File: config.mk
export PLATFORM = ihp-sg13g2
export DESIGN_NAME = demux3_buf_flat
export DESIGN_NICKNAME = d
export VERILOG_FILES = /design/src/rtl/demux3_buf_pkg.sv /design/src/rtl/demux3_buf_if.sv /design/src/rtl/demux3_buf_out_slot.sv /design/src/rtl/demux3_buf.sv /design/src/flat_wrapper.sv
export SDC_FILE = /design/constraint.sdc
export NUM_CORES = 1
export LEC_CHECK = 0
export BUFFER_PORTS_ARGS = -buffer_cell sg13g2_buf_2
export CAP_MARGIN = 20
export CORE_MARGIN = 18
export CORE_UTILIZATION = 50
export CTS_BUF_LIST = sg13g2_buf_2
export CTS_CLUSTER_DIAMETER = 30
export DETAILED_ROUTE_END_ITERATION = 10
export PLACE_DENSITY = 0.79
export SETUP_SLACK_MARGIN = 0.05
export SLEW_MARGIN = 20
export SYNTH_ARGS = -nofsm -noshare
export SYNTH_HDL_FRONTEND = slang
export SYNTH_SLANG_ARGS = --single-unit
File: constraint.sdc
create_clock -name clk -period 1.1 [get_ports clk]
set_clock_uncertainty 0.05 [all_clocks]
set_input_delay 0.11 -clock clk [delete_from_list [all_inputs] [get_ports clk]]
set_output_delay 0.11 -clock clk [all_outputs]
set_load 0.01 [all_outputs]
File: src/rtl/demux3_buf_pkg.sv
// Shared encodings and widths for the three-way buffered demux.
// Select codes are the wire encoding of in_sel; SEL_DROP discards the word.
package demux3_pkg;

  localparam int NUM_CH     = 3;
  localparam int SEL_W      = 2;
  localparam int DROP_CNT_W = 8;

  typedef enum logic [SEL_W-1:0] {
    SEL_CH0  = 2'b00,
    SEL_CH1  = 2'b01,
    SEL_CH2  = 2'b10,
    SEL_DROP = 2'b11
  } sel_e;

  function automatic logic sel_is_drop(input logic [SEL_W-1:0] sel);
    return sel == SEL_DROP;
  endfunction

endpackage

File: src/rtl/demux3_buf_if.sv
// Producer/consumer bundle for demux3_buf: one input stream, three output channels.
// master = the environment driving words in and taking them out; slave = the block.
interface demux3_buf_if #(
  parameter int WIDTH = 8
);

  logic                                in_valid;
  logic                                in_ready;
  logic [WIDTH-1:0]                    in_data;
  logic [demux3_pkg::SEL_W-1:0]        in_sel;
  logic [demux3_pkg::NUM_CH-1:0]       out_valid;
  logic [demux3_pkg::NUM_CH-1:0]       out_ready;
  logic [WIDTH-1:0]                    out_data0;
  logic [WIDTH-1:0]                    out_data1;
  logic [WIDTH-1:0]                    out_data2;
  logic [demux3_pkg::DROP_CNT_W-1:0]   drop_cnt;

  modport master (
    output in_valid, in_data, in_sel, out_ready,
    input  in_ready, out_valid, out_data0, out_data1, out_data2, drop_cnt
  );

  modport slave (
    input  in_valid, in_data, in_sel, out_ready,
    output in_ready, out_valid, out_data0, out_data1, out_data2, drop_cnt
  );

endinterface

File: src/rtl/demux3_buf_out_slot.sv
// One-entry output buffer for a single channel.
// Load wins over drain, so a full slot can refill in the cycle it empties.
module out_slot #(
  parameter int WIDTH = 8
) (
  input  logic             clk,
  input  logic             reset,
  input  logic             load,
  input  logic [WIDTH-1:0] load_data,
  input  logic             drain,
  output logic             valid,
  output logic [WIDTH-1:0] data
);

  logic             r_valid;
  logic [WIDTH-1:0] r_data;

  always_ff @(posedge clk or posedge reset) begin
    if (reset) begin
      r_valid <= 1'b0;
      r_data  <= '0;
    end else if (load) begin
      r_valid <= 1'b1;
      r_data  <= load_data;
    end else if (drain) begin
      // data is left as-is on drain; only the valid flag clears
      r_valid <= 1'b0;
    end
  end

  assign valid = r_valid;
  assign data  = r_data;

endmodule

File: src/rtl/demux3_buf.sv
// Routes one input stream to three one-entry channel buffers or drops it.
// Holds only the ready decode, per-channel load enables and the drop counter.
module demux3_buf
  import demux3_pkg::*;
#(
  parameter int WIDTH = 8
) (
  input  logic         clk,
  input  logic         reset,
  demux3_buf_if.slave  bus
);

  localparam logic [DROP_CNT_W-1:0] DROP_MAX = '1;
  localparam logic [DROP_CNT_W-1:0] DROP_ONE = DROP_CNT_W'(1);

  logic [NUM_CH-1:0]            w_valid;
  logic [NUM_CH-1:0]            w_drain;
  logic [NUM_CH-1:0]            w_free;
  logic [NUM_CH-1:0]            w_load;
  logic [NUM_CH-1:0][WIDTH-1:0] w_data;
  logic                         w_is_drop;
  logic                         w_xfer;
  logic                         w_ready;
  logic [DROP_CNT_W-1:0]        r_drop_cnt;

  assign w_is_drop = sel_is_drop(bus.in_sel);
  assign w_drain   = w_valid & bus.out_ready;
  // a slot can take a word if empty or if its current word leaves this cycle
  assign w_free    = ~w_valid | bus.out_ready;

  always_comb begin
    w_ready = 1'b1;
    if (!w_is_drop) w_ready = w_free[bus.in_sel];
  end

  assign w_xfer       = bus.in_valid & w_ready;
  assign bus.in_ready = w_ready;

  generate
    for (genvar i = 0; i < NUM_CH; i++) begin : g_ch
      assign w_load[i] = w_xfer && (bus.in_sel == SEL_W'(i));

      out_slot #(.WIDTH(WIDTH)) u_slot (
        .clk       (clk),
        .reset     (reset),
        .load      (w_load[i]),
        .load_data (bus.in_data),
        .drain     (w_drain[i]),
        .valid     (w_valid[i]),
        .data      (w_data[i])
      );
    end
  endgenerate

  assign bus.out_valid = w_valid;
  assign bus.out_data0 = w_data[0];
  assign bus.out_data1 = w_data[1];
  assign bus.out_data2 = w_data[2];

  always_ff @(posedge clk or posedge reset) begin
    if (reset) begin
      r_drop_cnt <= '0;
    end else if (w_xfer && w_is_drop && (r_drop_cnt != DROP_MAX)) begin
      r_drop_cnt <= r_drop_cnt + DROP_ONE;
    end
  end

  assign bus.drop_cnt = r_drop_cnt;

endmodule

File: src/flat_wrapper.sv
// flat-port wrapper written by rule: the top's interface ports become plain ports
module demux3_buf_flat import demux3_pkg::*;
#(
  parameter int WIDTH = 8
)
  (clk, reset, bus_in_valid, bus_in_data, bus_in_sel, bus_out_ready, bus_in_ready, bus_out_valid, bus_out_data0, bus_out_data1, bus_out_data2, bus_drop_cnt);
  demux3_buf_if #(.WIDTH(WIDTH)) bus_i ();
  input  logic clk;
  input  logic reset;
  input wire logic [$bits(bus_i.in_valid)-1:0] bus_in_valid;
  input wire logic [$bits(bus_i.in_data)-1:0] bus_in_data;
  input wire logic [$bits(bus_i.in_sel)-1:0] bus_in_sel;
  input wire logic [$bits(bus_i.out_ready)-1:0] bus_out_ready;
  output wire logic [$bits(bus_i.in_ready)-1:0] bus_in_ready;
  output wire logic [$bits(bus_i.out_valid)-1:0] bus_out_valid;
  output wire logic [$bits(bus_i.out_data0)-1:0] bus_out_data0;
  output wire logic [$bits(bus_i.out_data1)-1:0] bus_out_data1;
  output wire logic [$bits(bus_i.out_data2)-1:0] bus_out_data2;
  output wire logic [$bits(bus_i.drop_cnt)-1:0] bus_drop_cnt;
  assign bus_i.in_valid = bus_in_valid;
  assign bus_i.in_data = bus_in_data;
  assign bus_i.in_sel = bus_in_sel;
  assign bus_i.out_ready = bus_out_ready;
  assign bus_in_ready = bus_i.in_ready;
  assign bus_out_valid = bus_i.out_valid;
  assign bus_out_data0 = bus_i.out_data0;
  assign bus_out_data1 = bus_i.out_data1;
  assign bus_out_data2 = bus_i.out_data2;
  assign bus_drop_cnt = bus_i.drop_cnt;
  demux3_buf #(.WIDTH(WIDTH)) u_core (.clk(clk), .reset(reset), .bus(bus_i));
endmodule
## Yosys cells after proc, flatten, opt, wreduce, memory -nomap -nowiden

Index checks and enable logic that the tools add are counted.

- $add $sub $neg: 1
- Multipliers: 0
- Divide/modulo/power cells: 0
- Magnitude comparators: 1
- Eq/ne operators: 4
- Shift operators: 0
- Muxes and demuxes: 9
- Bitwise gates (word level): 4
- Reductions and logical operators: 9

Operators by type and width:

| operator | count |
|---|---|
| 8-bit by 1-bit adder with 8-bit output, second input constant | 1 |
| 1-bit two-way mux | 8 |
| 8-bit inequality test, second input constant | 1 |
| 2-bit nonzero test | 3 |
| 1-bit logical AND | 5 |
| 2-bit equality test, second input constant | 2 |
| 3-bit bitwise AND | 1 |
| 2-bit by 3-bit < comparator with 1-bit output, second input constant | 1 |
| 3-bit NOT | 1 |
| 3-bit bitwise OR | 1 |
| 1-bit binary-select mux with 2-bit select | 1 |
| 2-bit by 1-bit equality test with 1-bit output, second input constant | 1 |
| 2-bit logical NOT | 1 |
| 1-bit bitwise AND | 1 |

- Flip-flop bits (word level): 35
- Bits in latches: 0
- RAM bits: 0
- ROM bits: 0
- Output and inout bits: 36
- Word-level logic and storage cells: 35
- Memories: 0

## Depth between registers and ports, before layout

Gate-level depths: netlist of the first run.

- Depth after elaboration: 8
- Gate-level depth with buffers: 5

## By module

Synthesis of the first run repeated with hierarchy kept, for this count alone.

- Cells, all modules: 119
- Area total of the unflattened synthesis: 2845.0 um^2

By module, submodules not included:

| module | times used | cells an instance | area each (um^2) | sequential area each (um^2) |
|---|---|---|---|---|
| out_slot | 3 | 21 | 655.0 | 440.9 |
| demux3_buf | 1 | 56 | 880.0 | 391.9 |

## Least setup slack after synthesis of the first run

Ideal clock, no wire load.

- Path type: register to register
- From: reg u_core.g_ch[2].u_slot.r_valid
- To: reg u_core.g_ch[2].u_slot.r_data[0]
- Data arrival time: 802 ps
- Required time: 928 ps
- Path slack: 125 ps
- Cell stages (with the launch flop): 4
- Buffers on the path: 0
- Period minus slack after synthesis: 975 ps
- Path through: dfrbpq_1 -> nor2b_1 -> nor4_2 -> mux2_1

- Word-level cells in the longest chain between the ends: 7

RTL lines:

| element | line | RTL |
|---|---|---|
| start: declaration | demux3_buf_out_slot.sv:15 | `logic r_valid;` |
| start signal: assignment | demux3_buf_out_slot.sv:20 | `r_valid <= 1'b0;` |
| start signal: assignment | demux3_buf_out_slot.sv:23 | `r_valid <= 1'b1;` |
| start signal: assignment | demux3_buf_out_slot.sv:27 | `r_valid <= 1'b0;` |
| 3-bit NOT | demux3_buf.sv:29 | `assign w_free = ~w_valid \| bus.out_ready;` |
| 3-bit bitwise OR | demux3_buf.sv:29 |  |
| 1-bit binary-select mux with 2-bit select | demux3_buf.sv:33 | `if (!w_is_drop) w_ready = w_free[bus.in_sel];` |
| 1-bit two-way mux (implied by the code) | demux3_buf.sv:33 |  |
| 1-bit two-way mux | demux3_buf.sv:33 |  |
| 1-bit bitwise AND | demux3_buf.sv:36 | `assign w_xfer = bus.in_valid & w_ready;` |
| 1-bit logical AND | demux3_buf.sv:41 | `assign w_load[i] = w_xfer && (bus.in_sel == SEL_W'(i));` |
| end signal: assignment | demux3_buf_out_slot.sv:24 | `r_data <= load_data;` |
| end: declaration | demux3_buf_out_slot.sv:16 | `logic [WIDTH-1:0] r_data;` |

Every way passes these cells. The select of a mux whose other input is x is not followed.
A chain may end at the register's enable or synchronous reset.

## Worst setup path in the final report of the first run

- From: reg u_core.g_ch[0].u_slot.r_valid
- To: out bus_in_ready

- Word-level cells in the longest chain between the ends: 5

RTL lines:

| element | line | RTL |
|---|---|---|
| start: declaration | demux3_buf_out_slot.sv:15 |  |
| start signal: assignment | demux3_buf_out_slot.sv:20 |  |
| start signal: assignment | demux3_buf_out_slot.sv:23 |  |
| start signal: assignment | demux3_buf_out_slot.sv:27 |  |
| 3-bit NOT | demux3_buf.sv:29 |  |
| 3-bit bitwise OR | demux3_buf.sv:29 |  |
| 1-bit binary-select mux with 2-bit select | demux3_buf.sv:33 |  |
| 1-bit two-way mux (implied by the code) | demux3_buf.sv:33 |  |
| 1-bit two-way mux | demux3_buf.sv:33 |  |
| end: declaration | flat_wrapper.sv:14 | `output wire logic [$bits(bus_i.in_ready)-1:0] bus_in_ready;` |

Every way passes these cells. The select of a mux whose other input is x is not followed.

==> flow_summary.json, run 1 <==
{
  "worstSetupStartpointType": "register",
  "hold_class": "input pin to register",
  "syn_to_final_growth_pct": 24.1,
  "port_buffers": 51,
  "fp.dieH_um": 111,
  "fin_crit_ps": 1030,
  "syn_avg_cell_area_um2": 25.0,
  "p_comb_share_pct": 17.0,
  "wl_metal4_um": 132,
  "dr.pass1.iters": 4,
  "finalSetupViolCount": 0,
  "grt_pass1_vias": 1180,
  "power.leakage_nw": 138,
  "p_sw_mw": 0.672,
  "peakVddDrop_mv": 7.84,
  "grt_max_degree": 9,
  "initial_core_util_pct": 52.3,
  "track_usage_pct": 6.35,
  "yosys_warnings": 1,
  "synthCells": 111,
  "holdPathStages": 2,
  "fanout_violations": 0,
  "place_area_um2": 3240,
  "clk_pin_slew_ps": 60,
  "wirelength_metal2_um": 2950,
  "ys_seq_area_share_pct": 61.8,
  "worst-endpoint-required_ps": 940,
  "cp_max_fo": 3,
  "grt_setup_unrepaired": "yes",
  "worstSetupPathType": "register to primary output",
  "p_int_mw": 2.54,
  "clock.fmax_mhz": 975,
  "powerDensity_nw_per_um2": 932,
  "status": "finished, final reports clean",
  "maxCapViolations": 0,
  "coreArea_um2": 5310,
  "detail_route.vias_per_cell": 6.03,
  "nets": 201,
  "synth_nets": 127,
  "drcViolationCount": 0,
  "cts-root-buf": "buf_2",
  "swShare_pct": 20.9,
  "final_area_um2": 3440,
  "vias": 1133,
  "drt_iter0_markers": 110,
  "die_width_um": 111,
  "routedWlPerCell_um": 29.1,
  "routed_wl_um": 5470,
  "seqPwrFrac_pct": 68.6,
  "overflow": 0,
  "ys_seq_elements": 35,
  "syn-cell-area_um2": 2780,
  "diodes": 0,
  "final_hold_viol_count": 0,
  "cts-htree-levels": 3,
  "wl_metal3_um": 2390,
  "timing.final.crit_share_pct": 93.3,
  "die_area_um2": 12200,
  "ys_types": 24,
  "clock_power_share_pct": 14.4,
  "taps": 0,
  "clk_latency_ps": 240,
  "cp_data_arrival_time_ps": 870,
  "row_count": 19,
  "critical_path.endpoint_type": "primary output",
  "layout-drive-gt1-share_pct": 37.8,
  "r2r_cells": 4,
  "cts_sinks": 35,
  "antenna_found_initial": 0,
  "cts_tree": "built",
  "cts_buffers": 9,
  "finalMaxSlewViolations": 0,
  "grt_pass1_wl_um": 8240,
  "relSlewSlack_pct": 90.7,
  "place_congestion": 0.528,
  "dpl.hpwl_um": 4180,
  "io_pins": 52,
  "worstMarginPinSlew_ps": 233,
  "detail-route-antenna-nets": 0,
  "clock_path_buffers": 2,
  "holdWs_ps": 25.7
}
per-stage QoR:
step / worst slack, ps / instances / power, mW / TNS (ps) / utilization [%]
2_1_floorplan: 125 / 111 / 2.47 / 0 / -
6_report: 73.9 / 188 / 3.21 / 0 / 64.9
5_1_grt: -22.9 / 188 / 3.35 / -22.9 / 64.9
3_3_place_gp: 102 / 167 / 2.74 / 0 / 61.0
4_1_cts: 59.4 / 181 / 3.22 / 0 / 63.2
3_5_place_dp: 89.5 / 167 / 2.77 / 0 / 61.0
synthesized netlist by cell type:
| cell type | instances | area share (%) |
|---|---|---|
| nand4_1 | 4 | 1.6 |
| nor2b_1 | 4 | 1.3 |
| o21ai_1 | 5 | 1.6 |
| nand2b_1 | 2 | 0.65 |
| nor4_2 | 2 | 1.6 |
| or2_1 | 2 | 0.65 |
| a21oi_1 | 3 | 0.98 |
| nand2_1 | 3 | 0.78 |
| a21o_1 | 1 | 0.46 |
| inv_1 | 2 | 0.39 |
| or2_2 | 1 | 0.39 |
| nand3_1 | 4 | 1.3 |
| and4_1 | 3 | 1.6 |
| buf_1 | 4 | 1.0 |
| inv_8 | 1 | 0.65 |
| nor3_1 | 1 | 0.33 |
| buf_8 | 1 | 0.85 |
| xnor2_1 | 2 | 1.0 |
| mux2_1 | 27 | 18 |
| buf_16 | 1 | 1.6 |
| and4_2 | 1 | 0.59 |
| mux2_2 | 1 | 0.72 |
| dfrbpq_1 | 35 | 62 |
| and3_1 | 1 | 0.46 |
worst paths after layout:
check | startpoint | end | slack (ps)
worst min-delay path | bus_in_data[0] | u_core.g_ch[0].u_slot.data[0]$_DFFE_PP0P_ | 30
worst max-delay path | u_core.g_ch[0].u_slot.valid$_DFFE_PP0P_ | bus_in_ready | 70
worst max register to register | u_core.bus.drop_cnt[6]$_DFFE_PP0P_ | u_core.bus.drop_cnt[2]$_DFFE_PP0P_ | 120
worst min register to register | u_core.g_ch[0].u_slot.data[1]$_DFFE_PP0P_ | u_core.g_ch[0].u_slot.data[1]$_DFFE_PP0P_ | 270
min in group asynchronous | reset | u_core.g_ch[0].u_slot.data[7]$_DFFE_PP0P_ | 160
max in group asynchronous | reset | u_core.bus.drop_cnt[0]$_DFFE_PP0P_ | 540
state kept, by name (all words and copies together) (netlist names):
register / flops
u_core.g_ch.u_slot.data: 24
u_core.bus.drop_cnt: 8
u_core.g_ch.u_slot.valid: 3
layout make-up:
type                            count  area (um2)
Clock buffer                        9        81.6
Inverter                            3        29.0
Timing Repair Buffer               69         648
Clock inverter                      5        27.2
Fill cell                         265        1870
Multi-Input combinational cell     67         942
Sequential cell                    35        1720
worst max-delay path, cell delays in order (launching register included):
cell	delay, ps
dfrbpq_1	190
nor2b_2	140
mux2_2	130
o21ai_1	70
buf_2	90
power groups by stage:
stage	registers [mW]	clock network, mW	logic (mW)
2_1_floorplan	2.25	0	0.218
3_3_place_gp	2.21	0	0.529
3_5_place_dp	2.23	0	0.541
4_1_cts	2.20	0.468	0.544
5_1_grt	2.23	0.522	0.594
6_report	2.20	0.461	0.547
placed cells by master, fill, tap and decap left out, types with 2 or more instances in the layout:
| master | instances |
|---|---|
| o21ai_1 | 5 |
| nand4_1 | 4 |
| xnor2_1 | 2 |
| dfrbpq_1 | 34 |
| nand2_1 | 3 |
| or2_1 | 2 |
| dlygate4sd3_1 | 4 |
| buf_2 | 61 |
| nor4_2 | 2 |
| a21oi_1 | 3 |
| buf_1 | 12 |
| and4_1 | 3 |
| mux2_1 | 27 |
| nand2b_1 | 2 |
| nand3_1 | 4 |
| inv_1 | 7 |
| nor2b_1 | 2 |
| nor2b_2 | 2 |
layer usage:
| metal | GRT usage (%) | part of all wire (%) |
|---|---|---|
| Metal4 | 0 | 2.4 |
| Metal3 | 9.63 | 44 |
| Metal5 | 0 | 0 |
| Metal2 | 16.7 | 54 |
kinds of logic (layout without fill, tap and decap cells):
kind of cell           count (synthesis)  in the layout  synth area share [%]
AND/OR/NAND/NOR                       28             28                  11.2
flip-flops                            35             35                  61.8
XOR/XNOR                               2              2                  1.05
buffers and inverters                  9             86                  4.58
multiplexers                          28             28                  18.4
AO/OA/AOI/OAI                          9              9                  3.07
repair_timing:
item / CTS / global route
endpoints found under the hold margin: 0 / 4
resized for setup: 2 / 2
setup buffers: 0 / 3
pin swaps: 0 / 2
hold buffers: 0 / 4
endpoints found under the setup margin: 1 / 4
(Power assumes the default switching activity.)
==> run 2, diff against run 1 <==
--- a/config.mk
+++ b/config.mk
@@ -8,11 +8,10 @@
 export BUFFER_PORTS_ARGS = -buffer_cell sg13g2_buf_2
 export CAP_MARGIN = 20
 export CORE_MARGIN = 18
-export CORE_UTILIZATION = 50
+export CORE_UTILIZATION = 33
 export CTS_BUF_LIST = sg13g2_buf_2
 export CTS_CLUSTER_DIAMETER = 30
 export DETAILED_ROUTE_END_ITERATION = 10
-export PLACE_DENSITY = 0.79
 export SETUP_SLACK_MARGIN = 0.05
 export SLEW_MARGIN = 20
 export SYNTH_ARGS = -nofsm -noshare
==> run 2 against run 1 <==
Compared with the run above:
- total power rose by 0.60%
- flip-flop and latch count unchanged
- clock power is essentially flat
- global-route usage fell by 1.4 points
- die area increased by 34%
- setup slack worse by 13 ps
- sequential power barely moved
- critical path type unchanged
- largest power group unchanged
- highest routed layer unchanged
==> flow_summary.json, run 2 (synthesis results as in run 1) <==
{
  "status": "finished, final reports clean",
  "final_cells": 194,
  "wirelength_metal2_um": 2820,
  "layout-drive-gt1-share_pct": 39.7,
  "vias": 1108,
  "cts_buffers": 9,
  "grt_max_degree": 9,
  "row_count": 24,
  "cpPeakStageDelay_ps": 200,
  "grt_pass1_vias": 1204,
  "dr.pass1.iters": 4,
  "timing.final.crit_share_pct": 94.4,
  "holdWs_ps": 114,
  "taps": 0,
  "worst_path_max_delay_cell": "dfrbpq_2",
  "die_width_um": 128,
  "path_buf_inv": 1,
  "power.leakage_nw": 316,
  "worstSetupStartpointType": "register",
  "clock.fmax_mhz": 963,
  "clock_path_buffers": 2,
  "diodes": 0,
  "coreArea_um2": 8270,
  "fp.dieH_um": 128,
  "routedWlPerCell_um": 28.5,
  "critical_path.top_delay_family": "flip-flops",
  "wl_metal4_um": 31,
  "worstMarginPinSlew_ps": 243,
  "place_ws_ps": 119,
  "syn_to_final_growth_pct": 28.9,
  "peakVddDrop_mv": 5.86,
  "cts_tree": "built",
  "dp_cells": 167,
  "final_cell_mix": "64 x buf_2, 34 x dfrbpq_1, 27 x mux2_1, 9 x dlygate4sd3_1, 8 x buf_1",
  "final_common_cell": "buf_2",
  "dpl.hpwl_um": 4260,
  "track_usage_pct": 4.97,
  "initial_core_util_pct": 33.6,
  "io_pins": 52,
  "die_area_um2": 16300,
  "grt_pass1_wl_um": 8380,
  "clk_pin_slew_ps": 60,
  "relSlewSlack_pct": 90.3,
  "largest_reg_flops": 24,
  "cts-htree-levels": 3,
  "finalMaxSlewViolations": 0,
  "worst-endpoint-required_ps": 940,
  "antenna_found_initial": 0,
  "cp_data_arrival_time_ps": 880,
  "clk_latency_ps": 250,
  "finalSetupViolCount": 0,
  "detail_route.vias_per_cell": 5.71,
  "critical_path.endpoint_type": "primary output",
  "place_congestion": 0.499,
  "final_hold_viol_count": 0,
  "setup_slack_ps": 61.1,
  "drt_iter0_markers": 57,
  "nets": 207,
  "cts_sinks": 35,
  "maxCapViolations": 0,
  "fin_crit_ps": 1040,
  "grt_setup_unrepaired": "yes",
  "fanout_violations": 0,
  "overflow": 0,
  "drcViolationCount": 0,
  "cp_max_fo": 2,
  "wl_metal3_um": 2670,
  "critical_path.cell_chain": "nor2b_2, mux2_2, o21ai_1, buf_2",
  "cts-root-buf": "buf_2",
  "routed_wl_um": 5520,
  "detail-route-antenna-nets": 0,
  "port_buffers": 51,
  "powerDensity_nw_per_um2": 903,
  "hold_class": "input pin to register",
  "worstSetupPathType": "register to primary output"
}
run 2: cell count changes in the layout (fill, tap and decap cells not counted), sizes merged:
| cell | delta |
|---|---|
| buf | +1 |
| dlygate4sd3 | +5 |
run 2: cell type report:
class | instances | area (um2)
fillers | 501 | 4700
clock buffers | 9 | 81.6
inverters | 3 | 29.0
repair buffers | 75 | 775
clock inverters | 5 | 27.2
multi-input cells | 67 | 949
flip-flops and latches | 35 | 1720
run 2: per-layer routing:
metal | share of wire (%) | global-route usage, %
Metal2 | 51 | 11.6
Metal5 | 0 | 0
Metal3 | 48 | 8.63
Metal4 | 0.56 | 0
run 2: timing repair:
action	4_1_cts	5_1_grt
pin swaps	1	1
setup buffers	4	0
hold endpoints to repair	0	24
gates resized for setup	3	5
setup endpoints to repair	1	13
hold buffers	0	9
run 2: stage by stage:
step / utilization, % / total power, mW / TNS (ps) / instance area [um2]
2_1_floorplan: - / 2.47 / 0 / 2780
3_3_place_gp: 39.4 / 2.76 / 0 / 3260
3_5_place_dp: 39.4 / 2.78 / 0 / 3260
4_1_cts: 41.2 / 3.24 / 0 / 3410
5_1_grt: 43.2 / 3.39 / -34.8 / 3580
6_report: 43.2 / 3.23 / 0 / 3580
run 2: where the power goes:
part           switching, mW  internal, mW
Clock                  0.284         0.174
Combinational          0.241         0.329
Sequential             0.148          2.05
Total                  0.673          2.56
run 2: final timing paths:
kind                                                            from                                         to  slack [ps]  cells past startpoint
setup / recovery             u_core.g_ch[0].u_slot.valid$_DFFE_PP0P_                               bus_in_ready          60                      4
hold / removal                                      bus_out_ready[0]    u_core.g_ch[0].u_slot.valid$_DFFE_PP0P_         110                      4
setup reg to reg             u_core.g_ch[2].u_slot.valid$_DFFE_PP0P_  u_core.g_ch[2].u_slot.data[5]$_DFFE_PP0P_         120                      5
hold reg to reg            u_core.g_ch[0].u_slot.data[0]$_DFFE_PP0P_  u_core.g_ch[0].u_slot.data[0]$_DFFE_PP0P_         270                      1
max in group asynchronous                                      reset  u_core.g_ch[2].u_slot.data[0]$_DFFE_PP0P_         500                      3
min in group asynchronous                                      reset    u_core.g_ch[1].u_slot.valid$_DFFE_PP0P_         220                      2
run 2: worst register-to-register path, stage delays in order (launching register included):
cell and delay, ps:
dfrbpq_1 190, nor2b_2 90, buf_1 90, nor4_2 150, buf_1 150, mux2_1 170
==> run 3, diff against run 2 <==
--- a/config.mk
+++ b/config.mk
@@ -7,6 +7,7 @@
 export LEC_CHECK = 0
 export BUFFER_PORTS_ARGS = -buffer_cell sg13g2_buf_2
 export CAP_MARGIN = 20
+export CORE_ASPECT_RATIO = 0.5
 export CORE_MARGIN = 18
 export CORE_UTILIZATION = 33
 export CTS_BUF_LIST = sg13g2_buf_2
==> run 3 against run 2 <==
Compared with the run above:
- final area about the same
- largest cell class unchanged
- sequential power is essentially flat
- critical endpoint unchanged
- clock power hardly changed
- flip-flop and latch count did not move
- via count is 6.1% lower
- critical path depth unchanged
- combinational power decreased by 3%
- routed wire length down 2.8%
- clock-buffer cell count is the same
- non-clock buffer count is 1 higher
- fmax rose by 4.1%
- setup slack improved by 41 ps
==> flow_summary.json, run 3 (synthesis results as in run 1) <==
{
  "cts_buffers": 9,
  "dr.pass1.iters": 4,
  "fill_cells": 464,
  "clock_power_share_pct": 14.3,
  "cp_data_arrival_time_ps": 840,
  "dp_cells": 166,
  "powerDensity_nw_per_um2": 899,
  "clk_latency_ps": 250,
  "nets": 208,
  "io_pins": 52,
  "row_count": 16,
  "taps": 0,
  "coreArea_um2": 7810,
  "peakVddDrop_mv": 8.92,
  "antenna_found_initial": 0,
  "cts_tree": "built",
  "p_int_mw": 2.55,
  "finalMaxSlewViolations": 0,
  "final_cells": 195,
  "swShare_pct": 20.6,
  "grt_pass1_wl_um": 8060,
  "grt_max_degree": 9,
  "layout-drive-gt1-share_pct": 39.0,
  "critical_path.endpoint_type": "primary output",
  "place_congestion": 0.466,
  "timing.final.crit_share_pct": 90.7,
  "multi_input_area_um2": 949,
  "syn_to_final_growth_pct": 28.8,
  "final_hold_viol_count": 0,
  "final_cell_mix": "62 x buf_2, 35 x dfrbpq_1, 27 x mux2_1, 10 x buf_1, 8 x dlygate4sd3_1",
  "clk_pin_slew_ps": 60,
  "drt_iter0_markers": 38,
  "overflow": 0,
  "diodes": 0,
  "finalSetupViolCount": 0,
  "fanout_violations": 0,
  "drcViolationCount": 0,
  "port_buffers": 51,
  "initial_core_util_pct": 35.5,
  "vias": 1040,
  "cts_sinks": 35,
  "wirelength_metal2_um": 3220,
  "worst-endpoint-required_ps": 940,
  "clock_path_buffers": 2,
  "fp.dieH_um": 101,
  "worstSetupStartpointType": "register",
  "die_area_um2": 16700,
  "grt_setup_unrepaired": "yes",
  "hold_class": "input pin to register",
  "setup_tns_ps": 0,
  "largest_reg_flops": 24,
  "p_sw_mw": 0.661,
  "detail_route.vias_per_cell": 5.33,
  "worstSetupPathType": "register to primary output",
  "routedWlPerCell_um": 27.5,
  "grt_pass1_vias": 1138,
  "routed_wl_um": 5370,
  "wl_metal3_um": 2120,
  "track_usage_pct": 4.44,
  "die_width_um": 166,
  "fin_crit_ps": 998,
  "final_common_cell": "buf_2",
  "maxCapViolations": 0,
  "wl_metal4_um": 34,
  "dpl.hpwl_um": 4070,
  "power.leakage_nw": 287,
  "p_comb_share_pct": 17.3,
  "detail-route-antenna-nets": 0,
  "seq_area_um2": 1710,
  "status": "finished, final reports clean",
  "worstMarginPinSlew_ps": 186,
  "cp_max_fo": 3,
  "seqPwrFrac_pct": 68.5,
  "relSlewSlack_pct": 92.6,
  "cts-htree-levels": 3,
  "cts-root-buf": "buf_2",
  "clock.fmax_mhz": 1000
}
-- run 3: changes by cell type in the layout (fill, tap and decap cells not counted), sizes merged --
| cell | delta |
|---|---|
| dlygate4sd3 | -1 |
| buf | +2 |
-- run 3: layout make-up --
class                           instances  share of cell area [%]
Sequential cell                        35                    47.9
Multi-Input combinational cell         67                    26.5
Timing Repair Buffer                   76                    21.7
Clock buffer                            9                    2.28
Inverter                                3                   0.812
Clock inverter                          5                   0.761
-- run 3: metrics by stage --
| step | power (mW) | util, % | setup slack [ps] | hold WS, ps | area, um2 |
|---|---|---|---|---|---|
| after detailed placement | 2.77 | 41.8 | 97.5 | 260 | 3260 |
| after floorplan | 2.47 | - | 125 | 189 | 2780 |
| after global placement | 2.76 | 41.8 | 114 | 258 | 3260 |
| after global routing | 3.37 | 45.8 | 15.3 | 20.5 | 3580 |
| after CTS | 3.23 | 43.3 | 72.0 | 4.05 | 3380 |
| final | 3.21 | 45.8 | 102 | 43.0 | 3580 |
-- run 3: final timing paths --
check                                                            end                                 startpoint  slack [ps]  depth (start not counted)
setup reg to reg           u_core.g_ch[2].u_slot.data[3]$_DFFE_PP0P_    u_core.g_ch[2].u_slot.valid$_DFFE_PP0P_         120                          5
setup / recovery                                        bus_in_ready    u_core.g_ch[0].u_slot.valid$_DFFE_PP0P_         100                          4
hold / removal               u_core.g_ch[1].u_slot.valid$_DFFE_PP0P_                           bus_out_ready[1]          40                          3
hold reg to reg            u_core.g_ch[2].u_slot.data[7]$_DFFE_PP0P_  u_core.g_ch[2].u_slot.data[7]$_DFFE_PP0P_         270                          1
min in group asynchronous  u_core.g_ch[2].u_slot.data[2]$_DFFE_PP0P_                                      reset         140                          2
max in group asynchronous         u_core.bus.drop_cnt[1]$_DFFE_PP0P_                                      reset         520                          4
-- run 3: what timing repair did --
item	CTS	global route
pin swaps	0	2
hold buffers	0	8
gates resized for setup	2	1
endpoints found under the setup margin	1	5
hold endpoints to repair	0	18
setup buffers	0	7
-- run 3: power by group through the flow --
stage          clock (mW)  combinational (mW)  sequential (mW)
2_1_floorplan           0               0.218             2.25
3_3_place_gp            0               0.536             2.22
3_5_place_dp            0               0.548             2.23
4_1_cts             0.476               0.549             2.20
5_1_grt             0.538               0.611             2.22
6_report            0.459               0.555             2.20
-- run 3: critical path, cell delays in order, from the launching register on --
cell      delay, ps
dfrbpq_1        180
nor2b_2          90
mux2_2          130
o21ai_1         100
buf_2           100
-- run 3: per-layer routing --
metal | track usage (%) | vias to the layer above | part of all wire, %
Metal3 | 6.58 | 6 | 39
Metal4 | 0 | 0 | 0.63
Metal2 | 11.8 | 448 | 60
Metal1 | - | 586 | -
Metal5 | 0 | - | 0
